File: config.mk
export PLATFORM = ihp-sg13g2
export DESIGN_NAME = mem_stage_flat
export DESIGN_NICKNAME = d
export VERILOG_FILES = /design/src/rtl/mem_stage_pkg.sv /design/src/rtl/mem_stage_if.sv /design/src/rtl/mem_timeout_ctr.sv /design/src/rtl/mem_stage.sv /design/src/flat_wrapper.sv
export SDC_FILE = /design/constraint.sdc
export NUM_CORES = 1
export LEC_CHECK = 0
export BUFFER_PORTS_ARGS = -buffer_cell sg13g2_buf_2
export CAP_MARGIN = 20
export CORE_UTILIZATION = 56
export DETAILED_ROUTE_END_ITERATION = 8
export GPL_TIMING_DRIVEN = 0
export PLACE_DENSITY = 0.88
export SLEW_MARGIN = 20
export SYNTH_ARGS = -nofsm -noshare
export SYNTH_HDL_FRONTEND = slang
export SYNTH_SLANG_ARGS = --single-unit
File: constraint.sdc
create_clock -name I_CLOCK -period 2.3 [get_ports I_CLOCK]
set_clock_uncertainty 0.15 [all_clocks]
set_input_delay 0 -clock I_CLOCK [delete_from_list [all_inputs] [get_ports I_CLOCK]]
set_output_delay 0 -clock I_CLOCK [all_outputs]
set_load 0.02 [all_outputs]
File: src/rtl/mem_stage_pkg.sv
// Shared widths, opcode encodings and opcode helpers for the memory stage.
package mem_stage_pkg;

    localparam int REG_WIDTH = 16;
    localparam int OPC_WIDTH = 8;

    localparam logic [OPC_WIDTH-1:0] OP_ADD = 8'h01;
    localparam logic [OPC_WIDTH-1:0] OP_AND = 8'h02;
    localparam logic [OPC_WIDTH-1:0] OP_BR  = 8'h20;
    localparam logic [OPC_WIDTH-1:0] OP_JSR = 8'h28;
    localparam logic [OPC_WIDTH-1:0] OP_LDW = 8'h40;
    localparam logic [OPC_WIDTH-1:0] OP_STW = 8'h41;

    function automatic logic is_mem_op(input logic [OPC_WIDTH-1:0] op);
        return (op == OP_LDW) || (op == OP_STW);
    endfunction

endpackage

File: src/rtl/mem_stage_if.sv
// Pipeline-side and data-memory-side signals of the memory stage.
interface mem_stage_if
    import mem_stage_pkg::*;
#(
    parameter int DATA_WIDTH   = REG_WIDTH,
    parameter int ADDR_WIDTH   = 16,
    parameter int OPCODE_WIDTH = OPC_WIDTH
);
    logic                    I_LOCK;
    logic [OPCODE_WIDTH-1:0] I_Opcode;
    logic [DATA_WIDTH-1:0]   I_ALUOut;
    logic [3:0]              I_DestRegIdx;
    logic [DATA_WIDTH-1:0]   I_DestValue;
    logic                    I_FetchStall;
    logic                    I_DepStall;
    logic                    I_MemAck;
    logic [DATA_WIDTH-1:0]   I_MemRData;

    logic                    O_LOCK;
    logic [OPCODE_WIDTH-1:0] O_Opcode;
    logic [3:0]              O_DestRegIdx;
    logic [DATA_WIDTH-1:0]   O_ALUOut;
    logic [DATA_WIDTH-1:0]   O_DestValue;
    logic                    O_FetchStall;
    logic                    O_DepStall;
    logic                    O_MemReq;
    logic                    O_MemWe;
    logic [ADDR_WIDTH-1:0]   O_MemAddr;
    logic [DATA_WIDTH-1:0]   O_MemWData;
    logic                    O_MemStall;
    logic                    O_MemErr;

    modport slave (
        input  I_LOCK, I_Opcode, I_ALUOut, I_DestRegIdx, I_DestValue,
               I_FetchStall, I_DepStall, I_MemAck, I_MemRData,
        output O_LOCK, O_Opcode, O_DestRegIdx, O_ALUOut, O_DestValue,
               O_FetchStall, O_DepStall, O_MemReq, O_MemWe, O_MemAddr,
               O_MemWData, O_MemStall, O_MemErr
    );

    modport master (
        output I_LOCK, I_Opcode, I_ALUOut, I_DestRegIdx, I_DestValue,
               I_FetchStall, I_DepStall, I_MemAck, I_MemRData,
        input  O_LOCK, O_Opcode, O_DestRegIdx, O_ALUOut, O_DestValue,
               O_FetchStall, O_DepStall, O_MemReq, O_MemWe, O_MemAddr,
               O_MemWData, O_MemStall, O_MemErr
    );
endinterface

File: src/rtl/mem_timeout_ctr.sv
// Loadable up-counter with clear and enable; tc flags the terminal count.
module mem_timeout_ctr #(
    parameter int WIDTH    = 6,
    parameter int TERMINAL = 63
) (
    input  logic             clk,
    input  logic             rst,
    input  logic             clr,
    input  logic             en,
    input  logic             load,
    input  logic [WIDTH-1:0] load_val,
    output logic             tc
);
    logic [WIDTH-1:0] count_q, count_d;

    always_comb begin
        count_d = count_q;
        if (clr)       count_d = '0;
        else if (load) count_d = load_val;
        else if (en)   count_d = count_q + 1'b1;
    end

    always_ff @(negedge clk) begin
        if (rst) count_q <= '0;
        else     count_q <= count_d;
    end

    assign tc = (count_q == WIDTH'(TERMINAL));
endmodule

File: src/rtl/mem_stage.sv
// Memory stage: passes ALU ops through, runs LDW/STW over a req/ack port with
// upstream stall, and converts a lost acknowledge into a sticky error.
module mem_stage
    import mem_stage_pkg::*;
#(
    parameter int DATA_WIDTH     = REG_WIDTH,
    parameter int ADDR_WIDTH     = 16,
    parameter int OPCODE_WIDTH   = OPC_WIDTH,
    parameter int TIMEOUT_CYCLES = 64
) (
    input  logic       I_CLOCK,
    input  logic       I_RESET,
    mem_stage_if.slave bus
);
    localparam int CTR_WIDTH = $clog2(TIMEOUT_CYCLES);

    typedef enum logic {ST_IDLE, ST_BUSY} state_e;

    state_e                  state_q, state_d;
    logic                    lock_q, lock_d;
    logic [OPCODE_WIDTH-1:0] opcode_q, opcode_d;
    logic [3:0]              dest_idx_q, dest_idx_d;
    logic [DATA_WIDTH-1:0]   alu_out_q, alu_out_d;
    logic [DATA_WIDTH-1:0]   dest_value_q, dest_value_d;
    logic                    fetch_stall_q, fetch_stall_d;
    logic                    dep_stall_q, dep_stall_d;
    logic                    mem_req_q, mem_req_d;
    logic                    mem_we_q, mem_we_d;
    logic [ADDR_WIDTH-1:0]   mem_addr_q, mem_addr_d;
    logic [DATA_WIDTH-1:0]   mem_wdata_q, mem_wdata_d;
    logic                    mem_stall_q, mem_stall_d;
    logic                    mem_err_q, mem_err_d;
    logic                    ctr_clr, ctr_en, ctr_tc;

    mem_timeout_ctr #(
        .WIDTH    (CTR_WIDTH),
        .TERMINAL (TIMEOUT_CYCLES - 1)
    ) u_timeout (
        .clk      (I_CLOCK),
        .rst      (I_RESET),
        .clr      (ctr_clr),
        .en       (ctr_en),
        .load     (1'b0),
        .load_val ('0),
        .tc       (ctr_tc)
    );

    always_comb begin
        state_d       = state_q;
        lock_d        = 1'b0;
        opcode_d      = opcode_q;
        dest_idx_d    = dest_idx_q;
        alu_out_d     = alu_out_q;
        dest_value_d  = dest_value_q;
        fetch_stall_d = bus.I_FetchStall;
        dep_stall_d   = bus.I_DepStall;
        mem_req_d     = mem_req_q;
        mem_we_d      = mem_we_q;
        mem_addr_d    = mem_addr_q;
        mem_wdata_d   = mem_wdata_q;
        mem_stall_d   = mem_stall_q;
        mem_err_d     = mem_err_q;
        ctr_clr       = 1'b0;
        ctr_en        = 1'b0;

        if (state_q == ST_IDLE) begin
            if (bus.I_LOCK && is_mem_op(bus.I_Opcode)) begin
                opcode_d    = bus.I_Opcode;
                dest_idx_d  = bus.I_DestRegIdx;
                mem_addr_d  = bus.I_ALUOut[ADDR_WIDTH-1:0];
                mem_wdata_d = bus.I_DestValue;
                mem_we_d    = (bus.I_Opcode == OP_STW);
                mem_req_d   = 1'b1;
                mem_stall_d = 1'b1;
                ctr_clr     = 1'b1;
                state_d     = ST_BUSY;
            end else if (bus.I_LOCK) begin
                lock_d       = 1'b1;
                opcode_d     = bus.I_Opcode;
                dest_idx_d   = bus.I_DestRegIdx;
                alu_out_d    = bus.I_ALUOut;
                dest_value_d = bus.I_DestValue;
            end
        end else begin
            // An ack on the terminal-count edge still completes normally.
            if (bus.I_MemAck) begin
                lock_d       = 1'b1;
                dest_value_d = mem_we_q ? mem_wdata_q : bus.I_MemRData;
                mem_req_d    = 1'b0;
                mem_stall_d  = 1'b0;
                state_d      = ST_IDLE;
            end else if (ctr_tc) begin
                lock_d       = 1'b1;
                dest_value_d = mem_we_q ? mem_wdata_q : '0;
                mem_err_d    = 1'b1;
                mem_req_d    = 1'b0;
                mem_stall_d  = 1'b0;
                state_d      = ST_IDLE;
            end else begin
                ctr_en = 1'b1;
            end
        end
    end

    always_ff @(negedge I_CLOCK) begin
        if (I_RESET) begin
            state_q       <= ST_IDLE;
            lock_q        <= 1'b0;
            opcode_q      <= '0;
            dest_idx_q    <= '0;
            alu_out_q     <= '0;
            dest_value_q  <= '0;
            fetch_stall_q <= 1'b0;
            dep_stall_q   <= 1'b0;
            mem_req_q     <= 1'b0;
            mem_we_q      <= 1'b0;
            mem_addr_q    <= '0;
            mem_wdata_q   <= '0;
            mem_stall_q   <= 1'b0;
            mem_err_q     <= 1'b0;
        end else begin
            state_q       <= state_d;
            lock_q        <= lock_d;
            opcode_q      <= opcode_d;
            dest_idx_q    <= dest_idx_d;
            alu_out_q     <= alu_out_d;
            dest_value_q  <= dest_value_d;
            fetch_stall_q <= fetch_stall_d;
            dep_stall_q   <= dep_stall_d;
            mem_req_q     <= mem_req_d;
            mem_we_q      <= mem_we_d;
            mem_addr_q    <= mem_addr_d;
            mem_wdata_q   <= mem_wdata_d;
            mem_stall_q   <= mem_stall_d;
            mem_err_q     <= mem_err_d;
        end
    end

    assign bus.O_LOCK       = lock_q;
    assign bus.O_Opcode     = opcode_q;
    assign bus.O_DestRegIdx = dest_idx_q;
    assign bus.O_ALUOut     = alu_out_q;
    assign bus.O_DestValue  = dest_value_q;
    assign bus.O_FetchStall = fetch_stall_q;
    assign bus.O_DepStall   = dep_stall_q;
    assign bus.O_MemReq     = mem_req_q;
    assign bus.O_MemWe      = mem_we_q;
    assign bus.O_MemAddr    = mem_addr_q;
    assign bus.O_MemWData   = mem_wdata_q;
    assign bus.O_MemStall   = mem_stall_q;
    assign bus.O_MemErr     = mem_err_q;
endmodule

File: src/flat_wrapper.sv
// flat-port wrapper written by rule: the top's interface ports become plain ports
module mem_stage_flat import mem_stage_pkg::*;
#(
    parameter int DATA_WIDTH     = REG_WIDTH,
    parameter int ADDR_WIDTH     = 16,
    parameter int OPCODE_WIDTH   = OPC_WIDTH,
    parameter int TIMEOUT_CYCLES = 64
)
  (I_CLOCK, I_RESET, bus_I_LOCK, bus_I_Opcode, bus_I_ALUOut, bus_I_DestRegIdx, bus_I_DestValue, bus_I_FetchStall, bus_I_DepStall, bus_I_MemAck, bus_I_MemRData, bus_O_LOCK, bus_O_Opcode, bus_O_DestRegIdx, bus_O_ALUOut, bus_O_DestValue, bus_O_FetchStall, bus_O_DepStall, bus_O_MemReq, bus_O_MemWe, bus_O_MemAddr, bus_O_MemWData, bus_O_MemStall, bus_O_MemErr);
  mem_stage_if #(.DATA_WIDTH(DATA_WIDTH), .ADDR_WIDTH(ADDR_WIDTH), .OPCODE_WIDTH(OPCODE_WIDTH)) bus_i ();
  input  logic I_CLOCK;
  input  logic I_RESET;
  input wire logic [$bits(bus_i.I_LOCK)-1:0] bus_I_LOCK;
  input wire logic [$bits(bus_i.I_Opcode)-1:0] bus_I_Opcode;
  input wire logic [$bits(bus_i.I_ALUOut)-1:0] bus_I_ALUOut;
  input wire logic [$bits(bus_i.I_DestRegIdx)-1:0] bus_I_DestRegIdx;
  input wire logic [$bits(bus_i.I_DestValue)-1:0] bus_I_DestValue;
  input wire logic [$bits(bus_i.I_FetchStall)-1:0] bus_I_FetchStall;
  input wire logic [$bits(bus_i.I_DepStall)-1:0] bus_I_DepStall;
  input wire logic [$bits(bus_i.I_MemAck)-1:0] bus_I_MemAck;
  input wire logic [$bits(bus_i.I_MemRData)-1:0] bus_I_MemRData;
  output wire logic [$bits(bus_i.O_LOCK)-1:0] bus_O_LOCK;
  output wire logic [$bits(bus_i.O_Opcode)-1:0] bus_O_Opcode;
  output wire logic [$bits(bus_i.O_DestRegIdx)-1:0] bus_O_DestRegIdx;
  output wire logic [$bits(bus_i.O_ALUOut)-1:0] bus_O_ALUOut;
  output wire logic [$bits(bus_i.O_DestValue)-1:0] bus_O_DestValue;
  output wire logic [$bits(bus_i.O_FetchStall)-1:0] bus_O_FetchStall;
  output wire logic [$bits(bus_i.O_DepStall)-1:0] bus_O_DepStall;
  output wire logic [$bits(bus_i.O_MemReq)-1:0] bus_O_MemReq;
  output wire logic [$bits(bus_i.O_MemWe)-1:0] bus_O_MemWe;
  output wire logic [$bits(bus_i.O_MemAddr)-1:0] bus_O_MemAddr;
  output wire logic [$bits(bus_i.O_MemWData)-1:0] bus_O_MemWData;
  output wire logic [$bits(bus_i.O_MemStall)-1:0] bus_O_MemStall;
  output wire logic [$bits(bus_i.O_MemErr)-1:0] bus_O_MemErr;
  assign bus_i.I_LOCK = bus_I_LOCK;
  assign bus_i.I_Opcode = bus_I_Opcode;
  assign bus_i.I_ALUOut = bus_I_ALUOut;
  assign bus_i.I_DestRegIdx = bus_I_DestRegIdx;
  assign bus_i.I_DestValue = bus_I_DestValue;
  assign bus_i.I_FetchStall = bus_I_FetchStall;
  assign bus_i.I_DepStall = bus_I_DepStall;
  assign bus_i.I_MemAck = bus_I_MemAck;
  assign bus_i.I_MemRData = bus_I_MemRData;
  assign bus_O_LOCK = bus_i.O_LOCK;
  assign bus_O_Opcode = bus_i.O_Opcode;
  assign bus_O_DestRegIdx = bus_i.O_DestRegIdx;
  assign bus_O_ALUOut = bus_i.O_ALUOut;
  assign bus_O_DestValue = bus_i.O_DestValue;
  assign bus_O_FetchStall = bus_i.O_FetchStall;
  assign bus_O_DepStall = bus_i.O_DepStall;
  assign bus_O_MemReq = bus_i.O_MemReq;
  assign bus_O_MemWe = bus_i.O_MemWe;
  assign bus_O_MemAddr = bus_i.O_MemAddr;
  assign bus_O_MemWData = bus_i.O_MemWData;
  assign bus_O_MemStall = bus_i.O_MemStall;
  assign bus_O_MemErr = bus_i.O_MemErr;
  mem_stage #(.DATA_WIDTH(DATA_WIDTH), .ADDR_WIDTH(ADDR_WIDTH), .OPCODE_WIDTH(OPCODE_WIDTH), .TIMEOUT_CYCLES(TIMEOUT_CYCLES)) u_core (.I_CLOCK(I_CLOCK), .I_RESET(I_RESET), .bus(bus_i));
endmodule
# Word-level counts from Yosys, hierarchy flattened

Index checks and enable logic that the tools add are counted.

Flip-flop bits (word level): 89
Input port bits: 66
Output and inout bits: 83
Logic and storage cells: 61

Add/subtract/negate cells: 1
Equality and inequality tests: 5
Multiplexer cells: 26
Bitwise logic cells: 3
Reduce and logical (&&, ||, !) cells: 12

Operator list:

| kind                | number |
|---|---|
| $mux 16             | 7 |
| $eq 8x7->1 const B  | 2 |
| $mux 8              | 2 |
| $mux 1              | 15 |
| $reduce_and 3->1    | 3 |
| $mux 4              | 2 |
| $add 6x1->6 const B | 1 |
| $eq 6x6->1 const B  | 1 |
| $reduce_and 2->1    | 3 |
| $reduce_bool 2->1   | 3 |
| $ne 3x3->1 const B  | 1 |
| $not 1->1           | 3 |
| $ne 2x1->1 const B  | 1 |
| $reduce_or 2->1     | 1 |
| $logic_and 1x1->1   | 1 |
| $logic_or 1x1->1    | 1 |

# Depth between registers and ports, before layout

Gate-level depths: netlist of run 1.

Word-level depth: 6
Mapped depth: 6
Depth with buffers taken out: 4

# By module

A second synthesis of run 1 with hierarchy kept.

Cells, all modules: 487
Area, all modules: 8157.5 um^2

Modules (own cells, without submodules):

| module          | instances | cells an instance | area each (um^2) | seq. area each (um^2) |
|---|---|---|---|---|
| mem_stage       | 1         | 449               | 7557.0           | 4066.1 |
| mem_timeout_ctr | 1         | 38                | 600.6            | 293.9 |

==> results of run 1 <==
path summary, 6_finish.rpt:
check,cells past startpoint,start,endpoint,slack (ns)
setup / recovery,7,I_RESET,u_core.bus.O_FetchStall,0.07
hold / removal,2,u_core.bus.O_MemErr,u_core.bus.O_MemErr,0.14
setup reg to reg,9,u_core.state_q,u_core.bus.O_ALUOut[2],0.55
hold reg to reg,2,u_core.bus.O_MemErr,u_core.bus.O_MemErr,0.14
layer usage:
| layer | track usage [%] | vias to the layer above |
|---|---|---|
| Metal5 | 0 | - |
| Metal1 | - | 2258 |
| Metal2 | 32.8 | 2000 |
| Metal3 | 17.2 | 244 |
| Metal4 | 0.670 | 8 |
power breakdown:
group | switching, mW | internal, mW | total [mW]
combinational | 0.138 | 0.0991 | 0.237
sequential | 0.0145 | 2.15 | 2.16
clock | 0.648 | 0.656 | 1.30
through the flow:
stage	util (%)	hold WS (ns)	TNS, ns	power, mW
floorplan	-	0.138	0	2.46
global placement	72.8	0.130	-6.94	2.56
detailed placement	74.6	0.140	-17.93	2.58
CTS	81.6	0.147	0	3.69
global route	81.7	0.163	0	3.87
finish	81.7	0.143	0	3.71
what timing repair did:
action                                  CTS  global route
resized for setup                         0             5
setup buffers                             1             0
endpoints found under the setup margin    8            30
pin swaps                                 1             0
endpoints found under the hold margin     0             0
state kept, by name (all words and copies together), names as in the netlist, 4 cells and up:
| register | count |
|---|---|
| u_core.bus.O_ALUOut | 16 |
| u_core.bus.O_DestValue | 16 |
| u_core.bus.O_MemAddr | 16 |
| u_core.bus.O_MemWData | 16 |
| u_core.bus.O_Opcode | 8 |
| u_core.u_timeout.count_q | 6 |
| u_core.bus.O_DestRegIdx | 4 |
layout by cell type, fill, tap and decap left out:
cell type / Yosys / layout
tiehi: 1 / 89
buf_4: 1 / 2
nor2_1: 22 / 22
nand2_1: 93 / 93
inv_1: 5 / 100
xnor2_1: 1 / 1
and4_1: 2 / 2
and3_1: 1 / 1
nor3_1: 18 / 18
nor2b_1: 24 / 24
a21oi_2: 1 / 1
buf_2: 3 / 155
mux2_1: 17 / 17
buf_8: 1 / 17
a221oi_1: 16 / 16
a21oi_1: 68 / 68
nand3_1: 20 / 20
buf_1: 32 / 61
nor4_2: 1 / 1
or3_1: 1 / 1
nand2b_1: 1 / 1
nand3b_1: 1 / 1
dfrbpq_1: 89 / 89
o21ai_1: 20 / 20
nand4_1: 2 / 2
worst min-delay path, cell delays in order, from the launching register on:
cell and delay [ns]:
dfrbpq_1 0.18, a21oi_1 0.05, nor2_1 0.03
layout make-up:
cell class / count / area (sq um)
fill: 508 / 2400
buffer: 37 / 298
clock inverter: 96 / 523
tie: 89 / 646
multi-input combinational: 309 / 2880
sequential: 89 / 4360
clock buffer: 17 / 392
timing repair buffer: 181 / 1590
inverter: 4 / 21.8
cells by family after synthesis:
kind of cell | count (synthesis) | synth area share (%)
compound gates | 105 | 13.8
xor+xnor | 1 | 0.192
buf+inv | 42 | 4.29
flops | 89 | 57.5
mux | 17 | 4.07
other cells | 1 | 0.0958
simple gates | 186 | 20.0
==> metrics, run 1 <==
Metal3 WL 8340 microns; Worst Setup End Kind flip-flop; Worst Path Max Fanout 8; # diodes 0; final std cell area, no fill 10700 sq um; Synth Instances 441; via-per-instance ratio 5.49; Post-DP Area 9790 sq um; Max VDD drop 0.00867 V; Worst Hold Class reg2reg; Req. time, crit path 1.21 ns; initial antenna violation count 0; setup ws final 0.0668 ns; Total Routing Usage GR 12.2%; status complete, but fails checks; cells along the critical path buf_1 -> buf_1 -> buf_1 -> buf_1 -> buf_1 -> buf_1 -> nor2b_1; max_cap viols 0; Synth top area share 57.5%; register area share after synthesis 57.5%; H-tree Lvls 4; nature of the critical path startpoint primary input; Congestion Overflow GR 0; Final Hold Fails 0; count leader, synth nand2_1; max-slew violations 0; Critical Path AT 1.14 ns; CTS clk-pin slew, worst paths 0.03 ns; worst slew pin tran 0.297 ns; Leak Pwr 221 nW; cts hold-fix bufs 0; Skew-Pair Late Insertion Delay 0.33 ns; Synth Flop Type dfrbpq_1; Synth Register Bits 89; RSZ-0062 raised after global routing no; crit path buf inv count 6; Metal2 wire length 10400 microns; power per cell area 346 nW/um^2; full die area 22900 sq um; Initial Util 57.8%; via count 4510; top sig layer Metal5; wire length on Metal4 1580 microns; Crit Path Class in2reg; Num CTS Buffers 17; Final nets 883; Synth Cell Area 7580 sq um; DIE WIDTH 151 microns; Boundary Pins 149; DRT iter0 DRCs 431; non-filler instance count after layout 822; YS warnings 1; vias in the first global route 4471; TritonRoute pass-1 iters 5; Post-synth top cells nand2_1 (93), dfrbpq_1 (89), a21oi_1 (68); failing checks max-fanout violations; largest net degree at the start of global routing 17; # DRC 0; GP Congestion 0.566; drt wl/cell 24.8 microns; root buffer cell buf_4; Slew Limit Headroom 88.1%; max-fanout violation count 1; pre-CTS WS -0.471 ns; share of cells above drive strength 1 21.4%; clk sinks 89; Clock Path Buffers 2; Crit-path slowest cell buf_1; DP Cell Count 709; Yosys cell types 25; ranking of synthesized cells by area dfrbpq_1 (58%), nand2_1 (8.9%), a21oi_1 (8.1%); tap cells 0; Yosys top cell by area dfrbpq_1; HPWL Detailed 16000 microns; IO Port Bufs 147; first-pass GRT wire length 31800 microns; Worst path most repeated cell buf_1; setup violators final 0; die height 151 microns; final wirelength 20400 microns; post-route ant nets 0; core area 13100 sq um; Crit path max-delay family buffers and inverters; Area Growth Syn to Fin 41.4%; Worst path max stage delay 0.22 ns; CTS tree built; row count 30; Mapped Avg Cell Area 17.2 sq um
Power figures use the tool's default switching activity.
==> inputs of run 2 (changes only) <==
==> constraint.sdc (replaced) <==
create_clock -name I_CLOCK -period 2.9 [get_ports I_CLOCK]
set_clock_uncertainty 0.15 [all_clocks]
set_input_delay 0 -clock I_CLOCK [delete_from_list [all_inputs] [get_ports I_CLOCK]]
set_output_delay 0 -clock I_CLOCK [all_outputs]
set_load 0.02 [all_outputs]
==> run 2 against run 1 <==
- the run still ends with max-fanout violations unresolved
- clock-buffer cell count unchanged
- sequential share of layout area increased by 0.062 points
- wire length decreased by 0.19%
- clock power decreased by 20%
==> metrics, run 2 (synthesis results as in run 1) <==
drt wl/cell 24.8 microns; # DRC 0; max_cap viols 0; CTS clk-pin slew, worst paths 0.02 ns; Fillers 512; status complete, but fails checks; cts hold-fix bufs 0; setup violators final 0; row count 30; Final Hold Fails 0; largest net degree at the start of global routing 17; worst slew pin tran 0.305 ns; Clock Path Buffers 2; die height 151 microns; # diodes 0; Boundary Pins 149; crit path buf inv count 4; hold slack 0.145 ns; Psw 0.636 mW; power per cell area 275 nW/um^2; via-per-instance ratio 5.52; non-filler instance count after layout 821; Area Growth Syn to Fin 41.2%; via count 4533; Critical Path AT 1.37 ns; max-fanout violation count 1; Gate power share 6.4%; CTS tree built; TritonRoute pass-1 iters 5; tap cells 0; failing checks max-fanout violations; root buffer cell buf_4; share of cells above drive strength 1 20.8%; Crit Path Class in2reg; Total Routing Usage GR 12.2%; Crit path max-delay family buffers and inverters; GP Congestion 0.566; Crit-path slowest cell a21oi_2; post-route ant nets 0; Worst path max stage delay 0.25 ns; commonest non-fill, non-tap cell in the layout buf_2; Final nets 882; most frequent cells in the layout buf_2 (150), inv_1 (100), nand2_1 (93), dfrbpq_1 (89), tiehi (89); Num CTS Buffers 17; max-slew violations 0; final wirelength 20400 microns; RSZ-0062 raised after global routing no; Worst Hold Class reg2reg; nature of the critical path startpoint primary input; Slew Limit Headroom 87.8%; vias in the first global route 4466; full die area 22900 sq um; DRT iter0 DRCs 400; cells along the critical path buf_2 -> nor4_2 -> nand3_1 -> buf_4 -> a21oi_2 -> buf_8 -> buf_1 -> mux2_1; Switching Share 21.6%; cell-internal power 2.30 mW; DIE WIDTH 151 microns; H-tree Lvls 4; IO Port Bufs 147; Setup TNS 0 ns; DP Cell Count 709; HPWL Detailed 16000 microns; Initial Util 57.8%; Worst Setup End Kind flip-flop; Req. time, crit path 1.50 ns; clock power share 35.2%; Congestion Overflow GR 0; clk sinks 89; Max VDD drop 0.00708 V; post-CTS resize count 0; Worst Path Max Fanout 8; Leak Pwr 222 nW; core area 13100 sq um; post-CTS setup buffers 0; Skew-Pair Late Insertion Delay 0.34 ns; sequential share of power 58.4%; initial antenna violation count 0; first-pass GRT wire length 31800 microns
[run 2: cell types whose count changed in the layout (fill, tap and decap cells not counted)]
cell | previous run | this run
buf_1 | 61 | 65
buf_2 | 155 | 150
[run 2: stage by stage]
step | setup WS [ns] | power (mW) | area [sq um] | util [%]
final | 0.132 | 2.94 | 10700 | 81.5
after global routing | 0.0782 | 3.07 | 10700 | 81.5
after CTS | 0.165 | 2.93 | 10700 | 81.5
after detailed placement | -0.171 | 2.05 | 9790 | 74.6
after global placement | 0.0950 | 2.03 | 9550 | 72.8
after floorplan | 0.319 | 1.95 | 8220 | -
[run 2: worst min-delay path, stage by stage, from the launching register on]
cell      delay [ns]
dfrbpq_1        0.18
a21oi_1         0.05
nor2_1          0.03
[run 2: power groups by stage]
| stage | clock, mW | sequential [mW] | combinational, mW |
|---|---|---|---|
| 2_1_floorplan | 0.132 | 1.75 | 0.0736 |
| 3_3_place_gp | 0.132 | 1.73 | 0.172 |
| 3_5_place_dp | 0.132 | 1.73 | 0.184 |
| 4_1_cts | 1.02 | 1.72 | 0.185 |
| 5_1_grt | 1.14 | 1.72 | 0.205 |
| 6_report | 1.04 | 1.72 | 0.188 |
[run 2: metal layers]
layer   vias up  wire, microns  global-route usage [%]
Metal4        0           1540                   0.670
Metal1     2255              -                       -
Metal5        -              0                       0
Metal2     2037          10400                    32.8
Metal3      241           8410                    17.2
[run 2: cell type report]
type | count | area [sq um] | share of cell area (%)
Buffer | 37 | 298 | 2.78
Inverter | 4 | 21.8 | 0.204
Sequential cell | 89 | 4360 | 40.8
Clock buffer | 17 | 392 | 3.66
Tie cell | 89 | 646 | 6.04
Timing Repair Buffer | 180 | 1570 | 14.7
Clock inverter | 96 | 523 | 4.88
Multi-Input combinational cell | 309 | 2880 | 27.0
[run 2: final timing paths]
| kind | end | from | cells past startpoint | slack [ns] |
|---|---|---|---|---|
| worst min register to register | u_core.bus.O_MemErr | u_core.bus.O_MemErr | 2 | 0.14 |
| worst max-delay path | u_core.bus.O_DestValue[0] | bus_I_Opcode[1] | 8 | 0.13 |
| worst max register to register | u_core.bus.O_DestValue[0] | u_core.state_q | 8 | 1.11 |
| worst min-delay path | u_core.bus.O_MemErr | u_core.bus.O_MemErr | 2 | 0.14 |
==> inputs of run 3 (changes only) <==
--- a/config.mk
+++ b/config.mk
@@ -5,12 +5,13 @@
 export SDC_FILE = /design/constraint.sdc
 export NUM_CORES = 1
 export LEC_CHECK = 0
+export ABC_AREA = 1
 export BUFFER_PORTS_ARGS = -buffer_cell sg13g2_buf_2
 export CAP_MARGIN = 20
 export CORE_UTILIZATION = 56
 export DETAILED_ROUTE_END_ITERATION = 8
 export GPL_TIMING_DRIVEN = 0
-export PLACE_DENSITY = 0.88
+export PLACE_DENSITY = 0.89
 export SLEW_MARGIN = 20
 export SYNTH_ARGS = -nofsm -noshare
 export SYNTH_HDL_FRONTEND = slang
==> run 3 against run 2 <==
- the flow still finishes with violations (max-fanout violations)
- synthesized area grew 4.2%
- synthesized cell count grew 16%
- clock power is essentially flat
- die area grew 3.2%
- non-clock buffer count shrank 1
- sequential cell count is the same
- worst hold slack lost 0.0065 ns
- final area grew 2.8%
- register-to-register slack gained 0.21 ns
- critical endpoint is now u_core.bus.O_MemWData[1]
==> metrics, run 3 <==
status complete, but fails checks; failing checks max-fanout violations; nature of the critical path startpoint primary input; final wirelength 20400 microns; non-filler instance count after layout 888; Skew-Pair Late Insertion Delay 0.33 ns; share of cells above drive strength 1 21.6%; vias in the first global route 4609; Worst Hold Class reg2reg; Synth Cell Area 7890 sq um; pre-CTS WS -0.126 ns; Final Hold Fails 0; wire length on Metal4 1350 microns; row count 31; first-pass GRT wire length 31200 microns; Yosys cell types 23; Simple-Gate Fraction of Synth Area 17.7%; GP Congestion 0.546; post-route ant nets 0; Compound-Gate Fraction of Synth Area 17.1%; max-fanout violation count 1; ranking of synthesized cells by area dfrbpq_1 (55%), a21oi_1 (9.8%), o21ai_1 (7.4%); tap cells 0; register area 4360 sq um; Mapped Avg Cell Area 15.5 sq um; Congestion Overflow GR 0; Post-DP Area 10100 sq um; CTS clk-pin slew, worst paths 0.03 ns; top sig layer Metal5; core area 13800 sq um; Post-synth top cells dfrbpq_1 (89), a21oi_1 (85), nand2_1 (73); via count 4597; Crit Path Class in2reg; setup violators final 0; Num CTS Buffers 17; Synth Register Bits 89; CTS tree built; XOR/XNOR Fraction of Synth Area 0%; clk sinks 89; Worst Setup End Kind flip-flop; count leader, synth dfrbpq_1; Leak Pwr 251 nW; DRT iter0 DRCs 264; R2R Setup Slk 1.32 ns; initial antenna violation count 0; final core occ 79.5%; cts hold-fix bufs 0; Worst Path Max Fanout 8; Req. time, crit path 1.50 ns; Metal2 wire length 10500 microns; TritonRoute pass-1 iters 4; full die area 23600 sq um; commonest non-fill, non-tap cell in the layout inv_1; Clock Path Buffers 2; Gate power share 7.6%; final std cell area, no fill 11000 sq um; hold slack 0.138 ns; register area share after synthesis 55.2%; largest family of logic cells by synthesized area simple AND/OR/NAND/NOR gates; die height 154 microns; largest net degree at the start of global routing 17; Initial Util 57.0%; HPWL Detailed 16200 microns; H-tree Lvls 4; Yosys top cell by area dfrbpq_1; Critical Path AT 1.32 ns; DIE WIDTH 154 microns; Max VDD drop 0.00526 V; YS warnings 1; Psw 0.644 mW; IO Port Bufs 146; # diodes 0; clock power share 34.2%; cell-internal power 2.33 mW; Boundary Pins 149; # DRC 0; via-per-instance ratio 5.18; Total Routing Usage GR 11.8%; most frequent cells in the layout inv_1 (166), buf_2 (154), dfrbpq_1 (89), tiehi (89), a21oi_1 (85); drt wl/cell 23.0 microns; Metal3 WL 8590 microns; setup ws final 0.179 ns; Slew Limit Headroom 89.8%; sequential share of power 58.1%; total power 2.97 mW; power per cell area 270 nW/um^2; Area Growth Syn to Fin 39.3%; worst slew pin tran 0.256 ns; mux cell area share after synthesis 0%; RSZ-0062 raised after global routing no; Switching Share 21.7%; Final nets 949; multi-input combinational cell area 2750 sq um; Synth Instances 510; max-slew violations 0; Fillers 577; Synth top area share 55.2%; Setup TNS 0 ns; max_cap viols 0; post-CTS resize count 0; Synth Flop Type dfrbpq_1; post-CTS setup buffers 0; DP Cell Count 776; root buffer cell buf_4
==> run 3: path summary, 6_finish.rpt <==
path	cells after the start	end	start
max reg2reg	9	u_core.bus.O_MemWData[1]	u_core.state_q
max	10	u_core.bus.O_MemWData[1]	bus_I_Opcode[4]
min	2	u_core.bus.O_DestRegIdx[2]	u_core.bus.O_DestRegIdx[2]
min reg2reg	2	u_core.bus.O_DestRegIdx[2]	u_core.bus.O_DestRegIdx[2]
==> run 3: critical path, stage by stage <==
cell and delay [ns]:
buf_2 0.06, nor3_1 0.18, nand3_1 0.14, nor2_1 0.08
buf_4 0.11, buf_1 0.23, buf_8 0.14, buf_1 0.19
o21ai_1 0.11, a21oi_1 0.08
==> run 3: routing by layer <==
| metal | global-route usage (%) | vias up |
|---|---|---|
| Metal5 | 0 | - |
| Metal4 | 0.601 | 2 |
| Metal3 | 17.5 | 206 |
| Metal2 | 30.7 | 1997 |
| Metal1 | - | 2392 |
==> run 3: area by class of cell <==
class / count / area share, %
clock inverters: 96 / 4.75
plain buffers: 38 / 3.37
multi-input cells: 309 / 25.0
flip-flops and latches: 89 / 39.6
repair buffers: 178 / 14.2
clock buffers: 17 / 3.56
inverters: 72 / 3.63
tie cells: 89 / 5.87
==> run 3: power groups by stage <==
stage	Sequential (mW)	Clock [mW]	Combinational [mW]
after detailed placement	1.74	0.132	0.221
after global routing	1.73	1.15	0.247
after global placement	1.74	0.132	0.207
after floorplan	1.76	0.132	0.0971
after CTS	1.73	1.01	0.223
final	1.73	1.02	0.226
==> run 3: logic make-up after synthesis <==
group / count (synthesis)
simple gates: 160
buf+inv: 111
compound gates: 149
flops: 89
other cells: 1
